==> src/rtl/zeroriscy_dma_pkg.sv <==
// Shared types and constants for the zero-riscy bus word-copy engine.
package zeroriscy_dma_pkg;

  typedef enum logic [2:0] {
    ST_IDLE,
    ST_RD_REQ,
    ST_RD_WAIT,
    ST_WR_REQ,
    ST_WR_WAIT,
    ST_DONE
  } dma_state_e;

  localparam logic [3:0] BE_WORD = 4'hF;

  function automatic logic [31:0] word_align(input logic [31:0] addr);
    return addr & ~32'h3;
  endfunction

endpackage

==> src/rtl/zeroriscy_bus_dma.sv <==
// Word-copy engine: reads src words and writes them to dst over the zero-riscy
// req/gnt/rvalid protocol with a single outstanding transaction.
module zeroriscy_bus_dma
  import zeroriscy_dma_pkg::*;
#(
  parameter int LEN_W = 16
) (
  input  logic             clk,
  input  logic             rst_n,
  input  logic             start,
  input  logic [31:0]      src_addr,
  input  logic [31:0]      dst_addr,
  input  logic [LEN_W-1:0] len,
  output logic             busy,
  output logic             done,
  output logic             err,
  output logic             m_req,
  output logic             m_we,
  output logic [3:0]       m_be,
  output logic [31:0]      m_addr,
  output logic [31:0]      m_wdata,
  input  logic [31:0]      m_rdata,
  input  logic             m_gnt,
  input  logic             m_rvalid,
  input  logic             m_err
);

  dma_state_e       r_state;
  logic [31:0]      r_src;
  logic [31:0]      r_dst;
  logic [LEN_W-1:0] r_cnt;
  logic             r_busy;
  logic             r_done;
  logic             r_err;
  logic             r_req;
  logic             r_we;
  logic [31:0]      r_addr;
  logic [31:0]      r_wdata;

  logic [31:0]      w_src_align;
  logic [31:0]      w_dst_align;
  logic [31:0]      w_src_next;

  assign w_src_align = word_align(src_addr);
  assign w_dst_align = word_align(dst_addr);
  assign w_src_next  = r_src + 32'd4;

  always_ff @(posedge clk or negedge rst_n) begin
    if (!rst_n) begin
      r_state <= ST_IDLE;
      r_src   <= '0;
      r_dst   <= '0;
      r_cnt   <= '0;
      r_busy  <= 1'b0;
      r_done  <= 1'b0;
      r_err   <= 1'b0;
      r_req   <= 1'b0;
      r_we    <= 1'b0;
      r_addr  <= '0;
      r_wdata <= '0;
    end else begin
      case (r_state)
        ST_IDLE: begin
          if (start) begin
            r_src <= w_src_align;
            r_dst <= w_dst_align;
            r_cnt <= len;
            r_err <= 1'b0;
            if (len == '0) begin
              r_done  <= 1'b1;
              r_state <= ST_DONE;
            end else begin
              r_busy  <= 1'b1;
              r_req   <= 1'b1;
              r_we    <= 1'b0;
              r_addr  <= w_src_align;
              r_state <= ST_RD_REQ;
            end
          end
        end

        ST_RD_REQ: begin
          if (m_gnt) begin
            r_req   <= 1'b0;
            r_state <= ST_RD_WAIT;
          end
        end

        ST_RD_WAIT: begin
          if (m_rvalid) begin
            if (m_err) begin
              r_err   <= 1'b1;
              r_busy  <= 1'b0;
              r_done  <= 1'b1;
              r_state <= ST_DONE;
            end else begin
              // The write-data output doubles as the word buffer.
              r_wdata <= m_rdata;
              r_req   <= 1'b1;
              r_we    <= 1'b1;
              r_addr  <= r_dst;
              r_state <= ST_WR_REQ;
            end
          end
        end

        ST_WR_REQ: begin
          if (m_gnt) begin
            r_req   <= 1'b0;
            r_state <= ST_WR_WAIT;
          end
        end

        ST_WR_WAIT: begin
          if (m_rvalid) begin
            r_we <= 1'b0;
            if (m_err) begin
              r_err   <= 1'b1;
              r_busy  <= 1'b0;
              r_done  <= 1'b1;
              r_state <= ST_DONE;
            end else begin
              r_src <= w_src_next;
              r_dst <= r_dst + 32'd4;
              r_cnt <= r_cnt - LEN_W'(1);
              if (r_cnt == LEN_W'(1)) begin
                r_busy  <= 1'b0;
                r_done  <= 1'b1;
                r_state <= ST_DONE;
              end else begin
                r_req   <= 1'b1;
                r_addr  <= w_src_next;
                r_state <= ST_RD_REQ;
              end
            end
          end
        end

        ST_DONE: begin
          r_done  <= 1'b0;
          r_state <= ST_IDLE;
        end

        default: r_state <= ST_IDLE;
      endcase
    end
  end

  assign busy    = r_busy;
  assign done    = r_done;
  assign err     = r_err;
  assign m_req   = r_req;
  assign m_we    = r_we;
  assign m_be    = r_req ? BE_WORD : 4'h0;
  assign m_addr  = r_addr;
  assign m_wdata = r_wdata;

endmodule

==> config.mk <==
export PLATFORM = asap7
export DESIGN_NAME = zeroriscy_bus_dma
export DESIGN_NICKNAME = d
export VERILOG_FILES = /design/src/rtl/zeroriscy_dma_pkg.sv /design/src/rtl/zeroriscy_bus_dma.sv
export SDC_FILE = /design/constraint.sdc
export NUM_CORES = 1
export LEC_CHECK = 0
export BUFFER_PORTS_ARGS = -buffer_cell BUFx2_ASAP7_75t_R
export CAP_MARGIN = 40
export CORE_ASPECT_RATIO = 0.9
export CORE_UTILIZATION = 50
export CORNER = BC
export CTS_CLUSTER_DIAMETER = 15
export DETAILED_ROUTE_END_ITERATION = 10
export PLACE_DENSITY = 0.74
export REMOVE_ABC_BUFFERS = 1
export SYNTH_ARGS = -nofsm -noshare
export SYNTH_HDL_FRONTEND = slang
export SYNTH_SLANG_ARGS = --single-unit
export TNS_END_PERCENT = 100
==> constraint.sdc <==
# times in ps, capacitances in fF
create_clock -name clk -period 304 [get_ports clk]
set_input_delay 15.2 -clock clk [delete_from_list [all_inputs] [get_ports clk]]
set_output_delay 15.2 -clock clk [all_outputs]
set_load 10 [all_outputs]
Word-level counts from Yosys, hierarchy flattened --
Index checks and enable logic that the tools add are counted.
Storage, ports and cells: bits in registers 152, latch bits 0, bits in writable memories 0, memory bits (read-only) 0, bits of input ports 118, output and inout port bits 73, memories kept 0
Cells by class: add/subtract/negate cells 3, multipliers 0, divide/modulo/power cells 0, $lt $le $gt $ge 0, eq/ne operators 21, shift-type cells 0, mux-type cells 60, bitwise gates (word level) 1, reduce and logical (&&, ||, !) cells 18
Operators with widths (count):
- 32-bit 2-to-1 mux | 13
- 32-bit one-hot mux with 2 select lines | 2
- 32-bit one-hot mux with 3 select lines | 1
- 32-bit by 3-bit adder with 32-bit output, second input constant | 2
- 16-bit 2-to-1 mux | 3
- 16-bit one-hot mux with 2 select lines | 1
- 3-bit 2-to-1 mux | 9
- 1-bit 2-to-1 mux | 24
- 2-bit != test, second input constant | 11
- 16-bit by 1-bit == test with 1-bit output, second input constant | 1
- 16-bit logical NOT | 1
- 16-bit by 1-bit subtractor with 16-bit output, second input constant | 1
- 3-bit one-hot mux with 5 select lines | 1
- 7-bit AND reduction | 2
- 9-bit AND reduction | 1
- 1-bit one-hot mux with 4 select lines | 2
- 4-bit AND reduction | 2
- 8-bit AND reduction | 1
- 4-bit nonzero test | 2
- 3-bit by 2-bit == test with 1-bit output, second input constant | 2
- 3-bit == test, second input constant | 2
- 2-bit by 1-bit != test with 1-bit output, second input constant | 3
- 1-bit one-hot mux with 3 select lines | 2
- 6-bit AND reduction | 1
- 11 further kinds | 13

Longest topological paths before layout --
Gate-level depths: netlist of run 1.
depth after elaboration 5, gate-level depth with buffers 9

Worst setup path before layout of run 1 --
No wires, ideal clock.
kind reg-to-reg, from register r_cnt[8], to register r_addr[17] (netlist: m_addr[17]), arrival 224.4 ps, required time 289.3 ps, setup slack 65.0 ps, stages on the path, launching flop included 8, path through DFFASRHQNx1 > AND4x1 > AND5x1 > AO21x1 > AO211x2 > BUFx3 > BUFx2 > OA21x2
On the way: word-level cells in the longest chain between the ends 3
RTL lines:
- from (decl) | line zeroriscy_bus_dma.sv:31 | logic [LEN_W-1:0] r_cnt;
- from (signal assigned) | line zeroriscy_bus_dma.sv:67 | r_cnt <= len;
- from (signal assigned) | line zeroriscy_bus_dma.sv:125 | r_cnt <= r_cnt - LEN_W'(1);
- 16-bit by 1-bit == test with 1-bit output | line zeroriscy_bus_dma.sv:126 | if (r_cnt == LEN_W'(1)) begin
- 2-bit != test (no source line)
- 8-bit AND reduction (no source line)
- to (signal assigned) | line zeroriscy_bus_dma.sv:76 | r_addr <= w_src_align;
- to (signal assigned) | line zeroriscy_bus_dma.sv:101 | r_addr <= r_dst;
- to (signal assigned) | line zeroriscy_bus_dma.sv:132 | r_addr <= w_src_next;
- to (decl) | line zeroriscy_bus_dma.sv:37 | logic [31:0] r_addr;
No other way between the ends. A chain may end at the register's enable or synchronous reset.

Worst setup path after layout of run 1 --
from register r_dst[2], to register r_dst[21]
On the way: word-level cells in the longest chain between the ends 4
RTL lines:
- from (decl) | line zeroriscy_bus_dma.sv:30 | logic [31:0] r_dst;
- from (signal assigned) | line zeroriscy_bus_dma.sv:66 | r_dst <= w_dst_align;
- from (signal assigned) | line zeroriscy_bus_dma.sv:124 | r_dst <= r_dst + 32'd4;
- 32-bit by 3-bit adder with 32-bit output | line zeroriscy_bus_dma.sv:124
- 32-bit 2-to-1 mux | line zeroriscy_bus_dma.sv:117 | if (m_err) begin
- 32-bit 2-to-1 mux | line zeroriscy_bus_dma.sv:115 | if (m_rvalid) begin
- 32-bit one-hot mux with 2 select lines | line zeroriscy_bus_dma.sv:62 | case (r_state)
No other way between the ends. The select of a mux whose other input is x is not followed.

==> metrics.yaml, run 1 <==
critPathMaxFanout: 9
die_x_um: 19.3
max_stage_delay_ps: 56
fin_nets: 1757
path_depth: 9
relSlewSlack: 0.457
fill_cells: 1381
crit_required_ps: 364
fin_area_sq_um: 186
power.density_nw_per_um2: 31800
num_io_pins: 191
areaGrowthSynthToFinish_pct: 38.8
place_ws_ps: 48.9
drcViolationCount: 0
path_buf_inv: 3
p_int_w: 0.00314
yosys_warnings: 1
multi_input_area_sq_um: 67.3
synth_flop_cell: "DFFASRHQNx1"
postCtsSetupBuffers: 0
n_antenna_cell: 0
synth_top_cell_area_share: 0.416
hold_class: "input pin to flop"
dr_total_vias: 12400
grt_pass1_wl_um: 5400
worstHoldPathCells: 6
grt.busiest_layer: "M2"
pwr-share-comb: 0.588
drtAntennaViolNets: 0
synth-adder-area-share: 0
clock_sinks: 147
synth_xor_area_frac: 0.00490
clk_pin_slew_ps: 14
regArea_sq_um: 55.7
cts_tree: "done"
synth-seq-cells: 147
path_cells: "OR5x1 -> OR4x1 -> BUFx3 -> OR3x1 -> OR3x1 -> OAI21x1 -> BUFx2 -> AOI22x1 -> BUFx2"
end_kind: "flop"
synth-simple-area-share: 0.196
seqPwrFrac: 0.292
p_leak_nw: 94.0
synth_area_per_cell_sq_um: 0.135
ys_top_cells_by_count: "DFFASRHQNx1, INVx1, AO21x1, BUFx2, OR3x1"
track_usage: 0.123
tns_ps: 0
grtUsagem3: 0.247
outcome: "completed"
arrival_ps: 346
die_height_um: 17.5
start_util: 0.506
drt_iter0_drc: 383
synthCells: 991
worstMarginPinSlew_ps: 174
placed_cell_area_sq_um: 155
cts_buffers: 17
gr-usage-m4: 0.0317
gp_congestion: 0.588
coreArea_sq_um: 265
routed_via_density: 7.01
timing.fmax_mhz: 3500
peakVddDrop_mv: 10.5
finalMaxSlewViolations: 0
swShare: 0.470
totalWireLength_um: 3460
setup_viol: 0
drive_gt1_frac: 0.442
grt_max_degree: 54
synth_area_leaders: "DFFASRHQNx1, AO21x1, OA21x2, AOI22x1, OR3x1"
gr-total-overflow: 0
synth_compound_area_frac: 0.301
r2r_slack_ps: 18
pwr-share-clk: 0.120
ys_types: 36
h-tree-depth: 4
maxCapViolCount: 0
clk_latency_ps: 65
io_buffers: 186
ff2ff_path_depth: 9
layout.cells.non_filler: 1766
synth_comb_area_leader: "compound AO/OA/AOI/OAI gates"
critPathTopFamily: "simple AND/OR/NAND/NOR gates"
fin_hold_ws_ps: 1.25
std_cell_rows: 57
fin_crit_sh: 0.940
power_switching_w: 0.00278
async_flop_share: 1.00
wl_per_cell_um: 1.96
fin_crit_ps: 286
crit_path_top_delay_cell: "DFFASRHQNx1"
drt-pass1-iter-count: 4
dieArea_sq_um: 338
finalHoldViolCount: 0
root_buffer: "BUFx4"
ys_seq_area_frac: 0.416
netlist_area_sq_um: 134
placed_cells: 1395
synth_top_cell_by_area: "DFFASRHQNx1"
crit_type: "flop to flop"
setup_slack_ps: 18.3
dp_hpwl_um: 2240
yosysMostFrequentCell: "DFFASRHQNx1"
clk_path_buf_depth: 2
grt_pass1_vias: 11300
rsz0062_at_grt: "false"
skew_ps: 5.40
use_m2: 0.293
crit_path_start_kind: "flop"
layout by cell type (no fill, tap or decap), types with 2 or more instances in the layout:
cell type and instances:
BUFx2 524, DFFASRHQNx1 147, TIEHIx1 147, INVx1 114
AO21x1 113, OR3x1 66, OA21x2 63, NOR2x1 48
AOI21x1 45, OAI21x1 43, AOI22x1 42, NAND2x1 40
AND3x1 30, OR4x1 29, OR2x2 27, BUFx3 26
AND2x2 20, BUFx10 16, AO32x1 12, BUFx6f 11
AND4x1 10, OA211x2 10, OR5x1 8, AO221x1 7
OA22x2 7, OAI22x1 6, NAND3x1 5, AO22x1 5
INVx5 5, INVx4 4, AOI211x1 3, AO222x2 3
CKINVDCx5p33 3, XOR2x2 2, CKINVDCx6p67 2
routing by layer:
| layer | up-vias | routed length (um) |
|---|---|---|
| M7 | - | 0 |
| M6 | 0 | 0 |
| M5 | 0 | 96 |
| M4 | 126 | 451 |
| M3 | 967 | 1710 |
| M2 | 6661 | 1200 |
| M1 | 4629 | - |
area by class of cell:
type | instances | share of cell area
Clock buffer | 17 | 0.0181
Clock inverter | 15 | 0.0153
Inverter | 114 | 0.0268
Multi-Input combinational cell | 651 | 0.362
Sequential cell | 147 | 0.300
Tap cell | 114 | 0.0179
Tie cell | 147 | 0.0346
Timing Repair Buffer | 561 | 0.226
cell families (layout without fill, tap and decap cells):
family	after synthesis	in the layout
compound gates	361	361
simple gates	286	286
buf+inv	192	707
flops	147	147
xor+xnor	4	4
other cells	1	147
sequential cells by signal, summed over array words and instances, names as in the netlist:
signal,cells
m_req,1
err,1
r_state,3
busy,1
r_cnt,16
r_dst,30
m_we,1
r_src,30
m_addr,31
m_wdata,32
done,1
power groups by stage:
stage / Sequential (W) / Clock, W / Combinational, W
floorplan: 0.00169 / 0 / 0.00275
global placement: 0.00173 / 0 / 0.00315
detailed placement: 0.00173 / 0 / 0.00318
CTS: 0.00172 / 0.000713 / 0.00343
global route: 0.00175 / 0.000733 / 0.00361
finish: 0.00173 / 0.000710 / 0.00348
worst register-to-register path: stages (launching register included):
cell,delay (ps)
DFFASRHQNx1,56
OR5x1,44
OR4x1,44
BUFx3,29
OR3x1,34
OR3x1,27
OAI21x1,7
BUFx2,16
AOI22x1,8
BUFx2,18
stage by stage:
step / utilization / total power (W)
5_1_grt: 0.702 / 0.00609
3_5_place_dp: 0.585 / 0.00491
6_report: 0.702 / 0.00592
4_1_cts: 0.688 / 0.00586
2_1_floorplan: - / 0.00444
3_3_place_gp: 0.585 / 0.00488
path summary, 6_finish.rpt:
check                      startpoint     endpoint
max in group asynchronous       rst_n  m_wdata[24]
hold reg to reg            m_addr[25]   m_addr[25]
setup / recovery             r_dst[2]    r_dst[21]
min in group asynchronous       rst_n    r_src[30]
setup reg to reg             r_dst[2]    r_dst[21]
hold / removal                len[13]    r_cnt[13]
repair_timing:
item / CTS / global route
gates resized for setup: 0 / 0
hold buffers: 287 / 52
endpoints found under the hold margin: 188 / 56
Power figures use the tool's default switching activity.
==> run 2: changes to the inputs <==
==> constraint.sdc (replaced) <==
# times in ps, capacitances in fF
create_clock -name clk -period 335 [get_ports clk]
set_input_delay 16.75 -clock clk [delete_from_list [all_inputs] [get_ports clk]]
set_output_delay 16.75 -clock clk [all_outputs]
set_load 10 [all_outputs]
==> metrics.yaml, run 2 (synthesis gave the netlist of run 1 again) <==
std_cell_rows: 57
timing.fmax_mhz: 3430
routed_via_density: 7.06
drt_iter0_drc: 233
wl_per_cell_um: 2.00
clk_path_buf_depth: 2
swShare: 0.470
drive_gt1_frac: 0.425
clock_sinks: 147
grt_max_degree: 52
regArea_sq_um: 55.7
fin_crit_ps: 291
hold_class: "input pin to asynchronous set/reset pin"
end_kind: "flop"
p_int_w: 0.00281
power.density_nw_per_um2: 29100
cts_tree: "done"
gp_congestion: 0.590
drtAntennaViolNets: 0
final_cell_mix: "BUFx2, DFFASRHQNx1, TIEHIx1"
die_x_um: 19.3
maxCapViolCount: 0
peakVddDrop_mv: 8.62
wl_m2_um: 1230
n_antenna_cell: 0
skew_ps: 4.26
io_buffers: 186
track_usage: 0.124
crit_required_ps: 383
r2r_slack_ps: 44
pwr-share-clk: 0.121
finalMaxSlewViolations: 0
setup_slack_ps: 43.6
grt_pass1_wl_um: 5450
final_core_util: 0.686
relSlewSlack: 0.663
multi_input_area_sq_um: 67.3
drcViolationCount: 0
dp_hpwl_um: 2280
grt_pass1_vias: 11100
path_cells: "AND4x1 -> AND5x1 -> AO21x1 -> AOI211x1 -> BUFx6f -> BUFx3 -> AND3x1 -> AOI21x1"
dieArea_sq_um: 338
dr.max_layer_used: "M5"
rsz0062_at_grt: "false"
seqPwrFrac: 0.298
r2r-start: "r_cnt[8]"
postCtsHoldBufs: 285
routed-wl-m4_um: 429
wl_m3_um: 1670
totalWireLength_um: 3430
fin_crit_sh: 0.870
crit_path_start_kind: "flop"
h-tree-depth: 4
start_util: 0.506
die_height_um: 17.5
fill_cells: 1433
gr-total-overflow: 0
crit_path_top_delay_cell: "DFFASRHQNx1"
arrival_ps: 340
outcome: "completed"
clk_latency_ps: 64
ctsResizeCount: 0
pwr-share-comb: 0.581
crit_type: "flop to flop"
areaGrowthSynthToFinish_pct: 35.7
max_stage_delay_ps: 59
final_common_cell: "BUFx2"
clk_pin_slew_ps: 14
drt-pass1-iter-count: 4
root_buffer: "BUFx4"
num_io_pins: 191
place_ws_ps: 47.2
finalHoldViolCount: 0
power_switching_w: 0.00249
setup.worst_path.start: "r_cnt[8]"
postCtsSetupBuffers: 0
setup_viol: 0
fin_nets: 1709
p_leak_nw: 91.3
cts_buffers: 17
largest_reg_flops: 32
power_w: 0.00530
critPathMaxFanout: 10
worstMarginPinSlew_ps: 108
coreArea_sq_um: 265
dr_total_vias: 12100
-- run 2: through the flow --
step           TNS [ps]  instances  hold WS, ps  instance area [sq um]
2_1_floorplan    -11837       1059       -0.153                    134
3_3_place_gp          0       1390         31.5                    154
3_5_place_dp          0       1391         22.5                    155
4_1_cts               0       1708       -0.575                    181
5_1_grt               0       1718       0.0246                    182
6_report              0       1718        0.621                    182
-- run 2: power by group through the flow --
| stage | sequential, W | combinational, W | clock [W] |
|---|---|---|---|
| 2_1_floorplan | 0.00154 | 0.00250 | 0 |
| 3_3_place_gp | 0.00158 | 0.00283 | 0 |
| 4_1_cts | 0.00157 | 0.00305 | 0.000645 |
| 6_report | 0.00158 | 0.00308 | 0.000643 |
| 5_1_grt | 0.00160 | 0.00318 | 0.000663 |
| 3_5_place_dp | 0.00159 | 0.00285 | 0 |
-- run 2: worst max-delay path, delay by kind of cell, from the launching register on --
kind	cells	cell delay [ps]
simple gates	3	84
compound gates	3	75
flops	1	59
buf+inv	2	52
-- run 2: final timing paths --
check | to | cells after the start
min in group clk | done | 5
min | m_addr[1] | 5
min reg2reg | m_addr[30] | 1
max | m_addr[23] | 8
max in group asynchronous | busy | 6
max reg2reg | m_addr[23] | 8
-- run 2: routing by layer --
| metal | global-route usage | up-vias |
|---|---|---|
| M7 | 0 | - |
| M6 | 0 | 0 |
| M5 | 0.0257 | 0 |
| M4 | 0.0303 | 116 |
| M3 | 0.249 | 938 |
| M2 | 0.304 | 6545 |
| M1 | - | 4533 |
-- run 2: cell type report --
class | count | share of cell area
Multi-Input combinational cell | 651 | 0.370
Sequential cell | 147 | 0.306
Timing Repair Buffer | 513 | 0.211
Tie cell | 147 | 0.0354
Inverter | 114 | 0.0274
Clock buffer | 18 | 0.0198
Tap cell | 114 | 0.0183
Clock inverter | 14 | 0.0111
==> run 3: changes to the inputs <==
--- a/config.mk
+++ b/config.mk
@@ -5,6 +5,7 @@
 export SDC_FILE = /design/constraint.sdc
 export NUM_CORES = 1
 export LEC_CHECK = 0
+export ABC_AREA = 1
 export BUFFER_PORTS_ARGS = -buffer_cell BUFx2_ASAP7_75t_R
 export CAP_MARGIN = 40
 export CORE_ASPECT_RATIO = 0.9
@@ -12,7 +13,7 @@
 export CORNER = BC
 export CTS_CLUSTER_DIAMETER = 15
 export DETAILED_ROUTE_END_ITERATION = 10
-export PLACE_DENSITY = 0.74
+export PLACE_DENSITY = 0.73
 export REMOVE_ABC_BUFFERS = 1
 export SYNTH_ARGS = -nofsm -noshare
 export SYNTH_HDL_FRONTEND = slang
==> metrics.yaml, run 3 <==
crit_end: "m_addr[19]"
r2r-end: "m_addr[19]"
crit_path_start_kind: "flop"
timing.fmax_mhz: 3250
grt_max_degree: 45
synth_area_leaders: "DFFASRHQNx1, OAI21x1, NAND2x1, NOR2x1, AO21x1"
clk_path_buf_depth: 2
yosys_warnings: 1
finalMaxSlewViolations: 0
fin_nets: 1965
r2r-start: "r_state[1]"
std_cell_rows: 61
tns_ps: 0
io_buffers: 186
r2r_slack_ps: 27
setup_viol: 0
clock_sinks: 147
clk_pin_slew_ps: 14
power_w: 0.00555
worstMarginPinSlew_ps: 120
maxCapViolCount: 0
dr_total_vias: 13300
final_core_util: 0.670
grt_pass1_wl_um: 6080
synth_area_per_cell_sq_um: 0.125
drive_gt1_frac: 0.349
hold_class: "input pin to flop"
grt_pass1_vias: 12600
n_antenna_cell: 0
die_height_um: 18.6
skew_ps: 4.29
setup.worst_path.start: "r_state[1]"
gp_congestion: 0.579
dieArea_sq_um: 381
drt_iter0_drc: 296
drt-pass1-iter-count: 4
fin_crit_sh: 0.920
ys_seq_area_frac: 0.363
power.density_nw_per_um2: 27300
placed_cell_area_sq_um: 175
arrival_ps: 357
crit_required_ps: 384
wl_per_cell_um: 1.93
final_common_cell: "BUFx2"
end_kind: "flop"
h-tree-depth: 4
p_leak_nw: 103
fin_area_sq_um: 203
relSlewSlack: 0.624
totalWireLength_um: 3830
crit_type: "flop to flop"
clk_latency_ps: 64
synth_flop_cell: "DFFASRHQNx1"
ff2ff_path_depth: 7
dp_hpwl_um: 2750
num_io_pins: 191
setup_slack_ps: 26.9
rsz0062_at_grt: "false"
ctsResizeCount: 0
synth-seq-cells: 147
final_cell_mix: "BUFx2, NAND2x1, NOR2x1"
synth_top_cell_by_area: "DFFASRHQNx1"
fin_crit_ps: 308
start_util: 0.506
drtAntennaViolNets: 0
cts_buffers: 17
areaGrowthSynthToFinish_pct: 32.4
gr-total-overflow: 0
peakVddDrop_mv: 9.47
root_buffer: "BUFx4"
async_flop_share: 1.00
ys_top_cells_by_count: "NAND2x1, NOR2x1, INVx1, DFFASRHQNx1, OAI21x1"
cts_tree: "done"
place_ws_ps: 28.3
netlist_area_sq_um: 153
yosysMostFrequentCell: "NAND2x1"
coreArea_sq_um: 303
largest_reg_flops: 32
finalHoldViolCount: 0
ys_types: 34
routed_via_density: 6.69
outcome: "completed"
die_x_um: 20.5
synthCells: 1231
synth_top_cell_area_share: 0.363
critPathMaxFanout: 17
track_usage: 0.124
drcViolationCount: 0
run 3: cells by family (layout without fill, tap and decap cells):
kind of cell           Yosys count  after routing  synth area share
AND/OR/NAND/NOR                448            448             0.266
AO/OA/AOI/OAI                  408            408             0.288
buffers and inverters          226            709            0.0810
flip-flops                     147            147             0.363
other                            1            147          0.000285
XOR/XNOR                         1              1           0.00104
run 3: what timing repair did:
item                      CTS  global route
setup buffers               0             0
hold endpoints to repair  280             0
hold buffers              304             0
run 3: area by class of cell:
type | count | area [sq um]
tie | 147 | 6.43
timing repair buffer | 518 | 39.0
tap | 122 | 3.56
multi-input combinational | 857 | 85.3
inverter | 159 | 7.03
sequential | 147 | 55.7
clock buffer | 22 | 4.26
fill | 1624 | 100
clock inverter | 10 | 1.88
run 3: power breakdown:
group / switching [W] / internal, W / leakage (nW)
logic: 0.00221 / 0.00121 / 80.9
clock network: 0.000300 / 0.000376 / 4.85
registers: 0.000323 / 0.00114 / 17.1
run 3: stage by stage:
stage | cells | hold WS [ps]
after floorplan | 1310 | -0.153
after global placement | 1645 | 32.2
after detailed placement | 1646 | 32.6
after CTS | 1982 | 0.0560
after global routing | 1982 | 0.267
final | 1982 | 0.640
run 3: metal layers:
metal / track usage / wire length [um]
M5: 0.0220 / 78
M7: 0 / 0
M2: 0.296 / 1370
M4: 0.0295 / 495
M6: 0 / 0
M3: 0.256 / 1890
run 3: worst min path at each step:
stage	from	endpoint	slack, ps	cells after the start
5_1_grt	dst_addr[30]	r_dst[30]	0.3	6
3_5_place_dp	dst_addr[3]	r_dst[3]	33	3
2_1_floorplan	rst_n	busy	-0.2	0
3_3_place_gp	dst_addr[3]	r_dst[3]	32	3
4_1_cts	src_addr[26]	m_addr[26]	0.06	7
6_report	dst_addr[24]	r_dst[24]	0.6	6
run 3: worst max-delay path, cell delays in order (launching register included):
cell and delay [ps]:
DFFASRHQNx1 63, NAND2x2 38, NOR2x2 34, INVx2 32, AOI21x1 21, NOR3x2 36, INVx3 42, OAI21x1 18
